### config.mk
export PLATFORM = asap7
export DESIGN_NAME = verificar_disparo
export DESIGN_NICKNAME = d
export VERILOG_FILES = /design/src/rtl/verificar_disparo.sv
export SDC_FILE = /design/constraint.sdc
export NUM_CORES = 1
export LEC_CHECK = 0
export ABC_AREA = 1
export BUFFER_PORTS_ARGS = -buffer_cell BUFx3_ASAP7_75t_R
export CAP_MARGIN = 20
export CORE_MARGIN = 1.5
export CORE_UTILIZATION = 40
export CORNER = BC
export CTS_CLUSTER_SIZE = 28
export DETAILED_ROUTE_END_ITERATION = 12
export PLACE_DENSITY = 0.65
export SLEW_MARGIN = 5
export SYNTH_ARGS = -nofsm -noshare
export SYNTH_HDL_FRONTEND = slang
export SYNTH_SLANG_ARGS = --single-unit
### constraint.sdc
# times in ps, capacitances in fF
create_clock -name clk -period 670 [get_ports clk]
set_input_delay 67 -clock clk [delete_from_list [all_inputs] [get_ports clk]]
set_output_delay 67 -clock clk [all_outputs]
set_load 2 [all_outputs]
### src/rtl/verificar_disparo.sv
// verificar_disparo: checks a shot against five stored ship cells and tracks sunk ships, fired cells, shot count and game over.
module verificar_disparo #(
    parameter int NUM_CELLS = 25,
    parameter int SHOT_MAX  = 63
) (
    input  logic       clk,
    input  logic       rst,
    input  logic       new_game,
    input  logic [4:0] barco1,
    input  logic [4:0] barco2,
    input  logic [4:0] barco3,
    input  logic [4:0] barco4,
    input  logic [4:0] barco5,
    input  logic       shot_valid,
    input  logic [4:0] shot_pos,
    output logic       shot_ready,
    output logic       result_valid,
    input  logic       result_ready,
    output logic       result_hit,
    output logic       result_repeat,
    output logic       result_invalid,
    output logic [2:0] result_ship,
    output logic [4:0] sunk_mask,
    output logic [5:0] shot_count,
    output logic       game_over
);
    typedef enum logic [1:0] {IDLE, SCAN, REPORT} state_t;
    state_t state, state_nxt;
    logic [2:0] idx, first;
    logic [4:0] pos, match, placed, sunk_nxt, scan_cell;
    logic [4:0][4:0] snap;
    logic [NUM_CELLS-1:0] fired, pos_oh;
    logic accept, resolve, scan_hit, invalid, repeated, legal;
    always_ff @(posedge clk or posedge rst)
        if (rst) state <= IDLE;
        else state <= state_nxt;
    always_comb begin
        state_nxt = state;
        if (new_game) state_nxt = IDLE;
        else if (state == IDLE) state_nxt = accept ? SCAN : IDLE;
        else if (state == SCAN) state_nxt = resolve ? REPORT : SCAN;
        else if (state == REPORT) state_nxt = result_ready ? IDLE : REPORT;
    end
    always_comb shot_ready = (state == IDLE) && !game_over;
    // idx runs 1..5 over the ships; idx 6 is the resolving cycle that enters REPORT
    always_comb begin
        accept    = shot_valid && shot_ready;
        resolve   = (state == SCAN) && (idx == 3'd6);
        scan_cell = (idx >= 3'd1 && idx <= 3'd5) ? snap[idx - 3'd1] : 5'd0;
        scan_hit  = (state == SCAN) && (scan_cell != 5'd0) && (scan_cell == pos);
        invalid   = (pos == 5'd0) || (pos > 5'(NUM_CELLS));
        pos_oh    = invalid ? '0 : (NUM_CELLS'(1) << (pos - 5'd1));
        repeated  = |(fired & pos_oh);
        legal     = !invalid && !repeated;
        sunk_nxt  = legal ? (sunk_mask | match) : sunk_mask;
        for (int i = 0; i < 5; i++) placed[i] = |snap[i];
    end
    always_ff @(posedge clk or posedge rst)
        if (rst) begin
            idx <= '0;
            first <= '0;
            pos <= '0;
            match <= '0;
            snap <= '0;
            fired <= '0;
            sunk_mask <= '0;
            shot_count <= '0;
            game_over <= 1'b0;
            result_valid <= 1'b0;
            result_hit <= 1'b0;
            result_repeat <= 1'b0;
            result_invalid <= 1'b0;
            result_ship <= '0;
        end else if (new_game) begin
            idx <= '0;
            first <= '0;
            pos <= '0;
            match <= '0;
            snap <= '0;
            fired <= '0;
            sunk_mask <= '0;
            shot_count <= '0;
            game_over <= 1'b0;
            result_valid <= 1'b0;
            result_hit <= 1'b0;
            result_repeat <= 1'b0;
            result_invalid <= 1'b0;
            result_ship <= '0;
        end else begin
            if (state == IDLE && accept) begin
                pos <= shot_pos;
                snap <= {barco5, barco4, barco3, barco2, barco1};
                match <= '0;
                first <= '0;
                idx <= 3'd1;
            end
            if (state == SCAN && !resolve) begin
                idx <= idx + 3'd1;
                if (scan_hit) match[idx - 3'd1] <= 1'b1;
                if (scan_hit && first == 3'd0) first <= idx;
            end
            if (resolve) begin
                result_valid <= 1'b1;
                result_invalid <= invalid;
                result_repeat <= !invalid && repeated;
                result_hit <= legal && |match;
                result_ship <= legal ? first : 3'd0;
                sunk_mask <= sunk_nxt;
                game_over <= game_over || (placed != 5'd0 && (sunk_nxt & placed) == placed);
                if (legal) begin
                    fired <= fired | pos_oh;
                    shot_count <= (shot_count == 6'(SHOT_MAX)) ? shot_count : shot_count + 6'd1;
                end
            end
            if (state == REPORT && result_ready) result_valid <= 1'b0;
        end
endmodule

==> impl_metrics.csv, run 1 <==
group,metric,value,unit
setup_path,worstPathMaxFanout,20,
grt,grt_pass1_wl,2.359,mm
clock_tree,cts_root_buffer,"BUFx4",
placed_design,dp_hpwl,1.112,mm
power,p_per_area,3953,mW/mm^2
setup_path,worstPathArrival,441,ps
route,wl_per_cell,1.905,um
setup_path,worst-path-buf-inv,2,
setup_path,cpPeakStageDelay,70,ps
yosys,synth.most_common_cell,"DFFASRHQNx1",
yosys,yosys.area_share.adder,0,
die,die_w,16.67,um
setup_path,start_kind,"flop",
route,route.vias.total,5147,
power,power_leakage,41.64,nW
clock_tree,clockBufferDepth,2,
layout,regArea,32.98,um^2
yosys,synth-simple-area-share,0.2716,
yosys,synth_area_leaders,"DFFASRHQNx1 44%, AND3x1 7.3%, AO21x1 6.1%",
yosys,synth-seq-cells,87,
yosys,ys.flop_type,"DFFASRHQNx1",
run,cap_violations,0,
clock_tree,htreeDepth,3,
die,core-area,183.7,um^2
grt,grt_pass1_vias,4722,
placed_design,portBuffers,54,
die,die_y,16.67,um
layout,area_growth,13.95,%
clock_tree,cts_setup_buffers,0,
layout,multiInputGateArea,34.58,um^2
yosys,synth_comb_area_leader,"simple AND/OR/NAND/NOR gates",
setup_path,cp.required,704,ps
timing,timing.fmax,2.457,GHz
yosys,ys_seq_area_frac,0.4413,
route,routed_wl,1.471,mm
die,start_util,0.4068,
setup_path,cpMaxStageDelayCell,"DFFASRHQNx1",
timing,slew_violations,0,
yosys,synth_cell_types,35,
clock_tree,cts_resized,0,
layout,layout-drive-gt1-share,0.2188,
die,rows,50,
grt,grt_usage,0.06494,
clock_tree,clk_pin_slew_worst_paths,20,ps
timing,fin_worst_skew,4.589,ps
layout,fillers,948,
yosys,synth-async-reset-ratio,1.000,
clock_tree,cts.hold.buffers_added,0,
worst_hold_path,min-delay-path-class,"primary input to flop",
timing,max_slew_margin,0.3670,
timing,post-route-min-period,407.0,ps
yosys,yosysWarnings,1,
clock_tree,cts.sinks,87,
placed_design,gp_congestion,0.5509,
grt,grt_max_degree,73,
clock_tree,cts_buffers,9,
yosys,synth.avg_cell_area,0.1369,um^2
timing,fin_crit_sh,0.6074,
die,ioPinCount,55,
yosys,synth_xor_xnor_area_share,0.01502,
setup_path,critPathTopFamily,"simple AND/OR/NAND/NOR gates",
route,viasPerCell,6.667,
timing,fin_tns_setup,0,ps
setup_path,path_cells,"INVx2 > NOR2x2 > NAND2x1 > OAI22x1 > NOR2x1 > NAND2x1 > NOR2x1 > NAND2x2 > NOR3x2 > NAND2x2 > INVx1 > AND3x1 > OA21x2",
timing,rsz0062_at_grt,"false",
timing,setup_violations,0,
yosys,synthDominantCellAreaShare,0.4413,
yosys,synth_common_cells,"87 x DFFASRHQNx1, 83 x INVx1, 62 x AND3x1, 52 x AO21x1, 32 x NAND2x1",
yosys,syn-cell-area,74.74,um^2
route,drtAntennaViolNets,0,
yosys,synth_compound_area_frac,0.1762,
power,vdd_ir_drop_max,1.276,mV
placed_design,dpl_cell_area,83.34,um^2
setup_path,worstSetupPathType,"flop to flop",
yosys,synth_top_area_cell,"DFFASRHQNx1",
route,drtIter0Drc,114,
timing,worstMarginPinSlew,202.6,ps
layout,final_area,85.16,um^2
layout,diodes,0,
timing,hold_viol,0,
route,drcViolationCount,0,
die,dieArea,277.9,um^2
setup_path,end_kind,"flop",
clock_tree,clock_latency,50,ps
layout,nNetsFinal,702,
clock_tree,tritoncts,"built",
grt,gr-total-overflow,0,
yosys,synth_cells,546,
status,outcome,"finished clean",
route,drt_pass1_iterations,3,
## metrics by stage
step           std cells  hold slack (ps)  utilization  total power, mW  setup slack [ps]
3_3_place_gp         756            39.58       0.4537           0.2120             280.7
4_1_cts              772            31.49       0.4636           0.3380             267.0
6_report             772            33.20       0.4636           0.3367             263.0
3_5_place_dp         756            39.66       0.4537           0.2132             271.5
2_1_floorplan        632            37.84            -           0.2025             398.7
5_1_grt              772            31.04       0.4636           0.3481             244.0
## layout make-up
cell class | instances | share of cell area
Tie cell | 87 | 0.04468
Clock buffer | 13 | 0.01781
Sequential cell | 87 | 0.3873
Timing Repair Buffer | 55 | 0.05650
Clock inverter | 3 | 0.003595
Multi-Input combinational cell | 335 | 0.4061
Tap cell | 100 | 0.03424
Inverter | 92 | 0.04982
## placed cells by master, fill, tap and decap left out, drive strengths merged, types with 19 or more instances in the layout
cell and instances:
DFFASRHQN 87, NOR2 34, TIEHI 87, INV 95
BUF 68, AND3 62, AO21 53, NAND2 37
OA21 24, AND2 19
## worst reg2reg max path: cells and delay by family, from the launching register on
kind / cells / stage delay (ps)
flops: 1 / 70
compound gates: 2 / 30
buf+inv: 2 / 99
simple gates: 9 / 194
## path summary, 6_finish.rpt
path / cells past startpoint / from / to / slack [ps]
hold / removal: 2 / new_game / game_over / 33
setup / recovery: 13 / pos[4] / fired[9] / 263
hold reg to reg: 1 / match[0] / match[0] / 40
max in group asynchronous: 3 / rst / fired[8] / 519
min in group asynchronous: 2 / rst / result_ship[1] / 40
setup reg to reg: 13 / pos[4] / fired[9] / 263
## kinds of logic after synthesis
logic type	Yosys count
AO/OA/AOI/OAI	126
other	1
XOR/XNOR	7
flip-flops	87
buffers and inverters	123
AND/OR/NAND/NOR	202
## flip-flops by register name, indices dropped and copies added, names as in the netlist
| signal | flops |
|---|---|
| match | 5 |
| state | 2 |
| sunk_mask | 5 |
| result_repeat | 1 |
| result_hit | 1 |
| game_over | 1 |
| pos | 5 |
| fired | 25 |
| idx | 3 |
| first | 3 |
| result_invalid | 1 |
| result_ship | 3 |
| shot_count | 6 |
| result_valid | 1 |
| snap | 25 |
## report_power, final
part	internal (mW)	switching (mW)	leakage (nW)
sequential	0.121	0.00864	8.86
combinational	0.0302	0.0500	31.4
clock	0.0577	0.0692	1.43
## layer usage
layer | vias up | wire [um] | track usage
M4 | 40 | 142 | 0.01870
M2 | 2837 | 588 | 0.1564
M5 | 0 | 35 | 0.01847
M6 | 0 | 0 | 0
M7 | - | 0 | 0
M1 | 1977 | - | -
M3 | 293 | 705 | 0.1237
Power figures use the tool's default switching activity.
==> run 2: changes to the inputs <==
==> constraint.sdc (replaced) <==
# times in ps, capacitances in fF
create_clock -name clk -period 420 [get_ports clk]
set_input_delay 42 -clock clk [delete_from_list [all_inputs] [get_ports clk]]
set_output_delay 42 -clock clk [all_outputs]
set_load 2 [all_outputs]
==> run 2 against run 1 <==
  * Worst setup slack lost 220 ps
  * Global-route usage is essentially flat
  * Non-clock buffer count grew 3
  * Combinational power grew 61%
  * Largest cell class unchanged
  * Register-to-register slack lost 220 ps
  * Wire length grew 0.75%
  * Clock skew shrank 0.81 ps
  * Via count grew 1.7%
==> impl_metrics.csv, run 2 (synthesized netlist as in run 1, its figures left out) <==
group,metric,value,unit
status,outcome,"finished clean",
clock_tree,htreeDepth,3,
timing,fin_worst_skew,3.776,ps
timing,post-route-min-period,374.7,ps
placed_design,dp_cells,759,
run,cap_violations,0,
placed_design,dpl_cell_area,83.60,um^2
die,start_util,0.4068,
layout,reg_top3,"fired: 25 flops, snap: 25 flops, shot_count: 6 flops",
power,seq_power_share,0.388,
setup_path,path_cells,"INVx2 > NOR2x2 > NAND2x1 > OAI22x1 > NOR2x1 > NAND2x1 > NOR2x1 > NAND2x2 > NOR3x2 > NAND2x2 > INVx1 > AND3x1 > OA21x2",
clock_tree,cts_resized,0,
clock_tree,cts_buffers,9,
grt,gr-total-overflow,0,
setup_path,cp.required,455,ps
timing,timing.fmax,2.668,GHz
timing,fin_tns_setup,0,ps
route,wl_per_cell,1.915,um
setup_path,cpMaxStageDelayCell,"DFFASRHQNx1",
clock_tree,cts.sinks,87,
timing,fin_crit_sh,0.8923,
die,core-area,183.7,um^2
layout,final_cell_mix,"87 x DFFASRHQNx1, 87 x TIEHIx1, 82 x INVx1",
route,drtAntennaViolNets,0,
placed_design,gp_congestion,0.5516,
placed_design,portBuffers,54,
power,sw_frac_of_total,0.3690,
grt,grt_pass1_vias,4702,
route,routed_wl,1.482,mm
route,viasPerCell,6.765,
clock_tree,cts_root_buffer,"BUFx4",
grt,grt_usage,0.06518,
setup_path,cpPeakStageDelay,69,ps
layout,area_growth,14.18,%
timing,slew_violations,0,
die,rows,50,
setup_path,end_kind,"flop",
route,drt_pass1_iterations,4,
layout,final_area,85.34,um^2
timing,rsz0062_at_grt,"false",
timing,setup_violations,0,
clock_tree,clock_latency,49,ps
layout,layout-drive-gt1-share,0.2211,
placed_design,dp_hpwl,1.133,mm
die,dieArea,277.9,um^2
timing,hold_viol,0,
route,route.vias.total,5236,
route,drtIter0Drc,160,
power,power_leakage,41.88,nW
worst_hold_path,min-delay-path-class,"primary input to flop",
setup_path,worstPathMaxFanout,20,
setup_path,start_kind,"flop",
power,intPower,335.6,uW
setup_path,worstSetupPathType,"flop to flop",
die,die_y,16.67,um
power,design_power_total,531.9,uW
clock_tree,cts_setup_buffers,0,
power,p_per_area,6233,mW/mm^2
die,ioPinCount,55,
setup_path,worstPathArrival,410,ps
power,vdd_ir_drop_max,2.277,mV
power,p_comb_frac,0.242,
grt,grt_pass1_wl,2.374,mm
timing,max_slew_margin,0.5360,
power,p_sw,196.3,uW
clock_tree,cts.hold.buffers_added,0,
clock_tree,tritoncts,"built",
clock_tree,clockBufferDepth,2,
grt,grt_max_degree,47,
layout,nNetsFinal,705,
layout,final_cells,774,
layout,diodes,0,
power,clkPwrFrac,0.370,
timing,worstMarginPinSlew,148.5,ps
route,drcViolationCount,0,
die,die_w,16.67,um
clock_tree,clk_pin_slew_worst_paths,20,ps
-- run 2: changes by cell type in the layout (fill, tap and decap cells not counted) --
cell,previous run,this run
INVx3,0,1
BUFx3,55,58
INVx5,4,1
INVx4,1,2
BUFx8,3,2
BUFx12,0,1
-- run 2: final timing paths --
kind	start	end	slack, ps	depth (start not counted)
min	new_game	game_over	8	2
max reg2reg	pos[4]	fired[12]	45	13
min reg2reg	match[3]	match[3]	40	1
max in group asynchronous	rst	pos[2]	301	3
max	pos[4]	fired[12]	45	13
min in group asynchronous	rst	result_ship[1]	16	2
-- run 2: through the flow --
| stage | util | worst slack, ps | hold slack (ps) |
|---|---|---|---|
| after floorplan | - | 148.7 | 37.84 |
| after global placement | 0.4551 | 59.24 | 39.50 |
| after detailed placement | 0.4551 | 51.56 | 39.40 |
| after CTS | 0.4645 | 48.46 | 6.946 |
| after global routing | 0.4645 | 28.28 | 6.011 |
| final | 0.4645 | 45.25 | 8.134 |
-- run 2: power groups by stage --
stage | clock network (mW) | logic (mW) | registers [mW]
6_report | 0.197 | 0.129 | 0.207
5_1_grt | 0.210 | 0.135 | 0.207
4_1_cts | 0.200 | 0.128 | 0.207
3_5_place_dp | 0 | 0.128 | 0.212
3_3_place_gp | 0 | 0.127 | 0.212
2_1_floorplan | 0 | 0.118 | 0.205
-- run 2: final cells by class --
class                   instances  area (um^2)
clock inverters                 2       0.1604
flip-flops and latches         87        32.98
fillers                       943        98.37
well taps                     100        2.916
clock buffers                  13        1.575
tie cells                      87        3.805
repair buffers                 58        5.074
inverters                      92        4.243
multi-input cells             335        34.58
-- run 2: worst max-delay path: cells and delay by family, from the launching register on --
| kind | cells | cell delay, ps |
|---|---|---|
| flops | 1 | 69 |
| compound gates | 2 | 30 |
| buf+inv | 2 | 85 |
| simple gates | 9 | 168 |
-- run 2: layer usage --
layer,vias to the layer above,wire length [um],global-route usage,part of all wire
M1,1982,-,-,-
M2,2938,615,0.1608,0.41
M3,275,708,0.1218,0.48
M4,41,126,0.01800,0.085
M5,0,32,0.01832,0.022
M6,0,0,0,0
M7,-,0,0,0
==> run 3: changes to the inputs <==
--- a/config.mk
+++ b/config.mk
@@ -6,14 +6,15 @@
 export NUM_CORES = 1
 export LEC_CHECK = 0
 export ABC_AREA = 1
+export ABC_CLOCK_PERIOD_IN_PS = 420
 export BUFFER_PORTS_ARGS = -buffer_cell BUFx3_ASAP7_75t_R
 export CAP_MARGIN = 20
 export CORE_MARGIN = 1.5
-export CORE_UTILIZATION = 40
+export CORE_UTILIZATION = 30
 export CORNER = BC
-export CTS_CLUSTER_SIZE = 28
+export CTS_CLUSTER_SIZE = 30
 export DETAILED_ROUTE_END_ITERATION = 12
-export PLACE_DENSITY = 0.65
+export PLACE_DENSITY = 0.54
 export SLEW_MARGIN = 5
 export SYNTH_ARGS = -nofsm -noshare
 export SYNTH_HDL_FRONTEND = slang
==> run 3 against run 2 <==
  * Wire length rose by 7.0%
  * Via count fell by 0.44%
  * Largest power group unchanged
  * Critical endpoint is now fired[9]
  * Die area rose by 27%
  * Sequential share of layout area fell by 0.31 points
  * Power barely moved
  * Core utilization fell by 12 points
  * Combinational power rose by 3%
==> impl_metrics.csv, run 3 (synthesized netlist as in run 1, its figures left out) <==
group,metric,value,unit
status,outcome,"finished clean",
layout,area_growth,15.10,%
layout,nNetsFinal,708,
power,power_leakage,42.18,nW
grt,gr-total-overflow,0,
layout,final_area,86.02,um^2
timing,max_slew_margin,0.5019,
route,viasPerCell,6.574,
worst_hold_path,min-delay-path-class,"primary input to flop",
die,ioPinCount,55,
grt,grt_max_degree,50,
placed_design,dp_hpwl,1.213,mm
route,drtAntennaViolNets,0,
timing,worstMarginPinSlew,159.4,ps
die,die_y,18.78,um
placed_design,portBuffers,54,
clock_tree,clockBufferDepth,2,
timing,setup_slack,68.85,ps
timing,fin_worst_skew,3.604,ps
layout,layout-drive-gt1-share,0.2245,
die,start_util,0.3027,
route,drcViolationCount,0,
grt,grt_pass1_wl,2.530,mm
grt,grt_usage,0.05617,
clock_tree,htreeDepth,3,
timing,hold_viol,0,
setup_path,worstPathArrival,386,ps
route,routed_wl,1.586,mm
clock_tree,cts.hold.buffers_added,0,
route,drt_pass1_iterations,4,
timing,fin_crit_sh,0.8361,
setup_path,end_kind,"flop",
clock_tree,cts_resized,0,
layout,diodes,0,
power,p_per_area,6185,mW/mm^2
worst_hold_path,hold_depth,2,
clock_tree,tritoncts,"built",
layout,final_util,0.3484,
power,design_power_total,532.0,uW
die,rows,58,
placed_design,pre_cts_slack,72.76,ps
timing,rsz0062_at_grt,"false",
clock_tree,cts.sinks,87,
setup_path,worst-r2r-cell-count,13,
setup_path,worstPathMaxFanout,20,
route,wl_per_cell,2.000,um
layout,regArea,32.98,um^2
grt,grt_pass1_vias,4914,
setup_path,worstSetupPathType,"flop to flop",
die,die_w,18.78,um
timing,fin_tns_setup,0,ps
setup_path,rrSetupSlack,69,ps
timing,timing.fmax,2.848,GHz
run,cap_violations,0,
timing,setup_violations,0,
placed_design,gp_congestion,0.5455,
clock_tree,clk_pin_slew_worst_paths,19,ps
setup_path,cp.required,455,ps
clock_tree,cts_root_buffer,"BUFx4",
layout,final_cell_mix,"87 x DFFASRHQNx1, 87 x TIEHIx1, 82 x INVx1",
layout,multiInputGateArea,34.58,um^2
power,vdd_ir_drop_max,1.519,mV
placed_design,dpl_cell_area,84.33,um^2
clock_tree,cts_setup_buffers,0,
layout,reg_top3,"fired: 25 flops, snap: 25 flops, shot_count: 6 flops",
die,dieArea,352.8,um^2
die,core-area,246.9,um^2
route,drtIter0Drc,108,
route,route.vias.total,5213,
timing,slew_violations,0,
clock_tree,clock_latency,50,ps
timing,post-route-min-period,351.2,ps
clock_tree,cts_buffers,9,
layout,fillers,1239,
setup_path,start_kind,"flop",
## run 3: cell types whose count changed in the layout (fill, tap and decap cells not counted), sizes merged
cell / before / now
BUF: 71 / 74
## run 3: worst max-delay path, stage by stage (launching register included)
cell         delay, ps
DFFASRHQNx1         85
NAND2x2             34
NOR2x2              18
NAND3x1             14
NAND2x1              9
NOR2x1               9
NAND2x1              8
NOR2x1              10
NAND3x1             13
NOR3x2              28
NAND2x2             10
INVx1               46
AND3x1              30
OA21x2              16
## run 3: layout make-up
cell class | count | area share
sequential | 87 | 0.3834
inverter | 92 | 0.04932
tie | 87 | 0.04424
tap | 116 | 0.03932
timing repair buffer | 61 | 0.06203
multi-input combinational | 335 | 0.4020
clock inverter | 2 | 0.002034
clock buffer | 13 | 0.01763
## run 3: through the flow
step | cells | hold WS (ps)
2_1_floorplan | 632 | 37.84
3_3_place_gp | 778 | 39.61
3_5_place_dp | 778 | 39.99
4_1_cts | 793 | 6.527
5_1_grt | 793 | 6.093
6_report | 793 | 8.956
## run 3: metal layers
layer | global-route usage | wire (um) | part of all wire | vias to the layer above
M1 | - | - | - | 1988
M2 | 0.1332 | 664 | 0.42 | 2976
M3 | 0.1099 | 768 | 0.48 | 210
M4 | 0.01822 | 111 | 0.070 | 39
M5 | 0.01313 | 41 | 0.026 | 0
M6 | 0 | 0 | 0 | 0
M7 | 0 | 0 | 0 | -
## run 3: worst paths after layout
check / from / endpoint
min in group asynchronous: rst / shot_count[2]
max in group asynchronous: rst / snap[24]
min reg2reg: match[0] / match[0]
min: new_game / game_over
max reg2reg: pos[2] / fired[9]
max: pos[2] / fired[9]
## run 3: power by group
group	internal (mW)	leakage, nW	total, mW	switching, mW
Combinational	0.0492	32.0	0.133	0.0835
Sequential	0.193	8.86	0.204	0.0109
Clock	0.0891	1.32	0.196	0.106
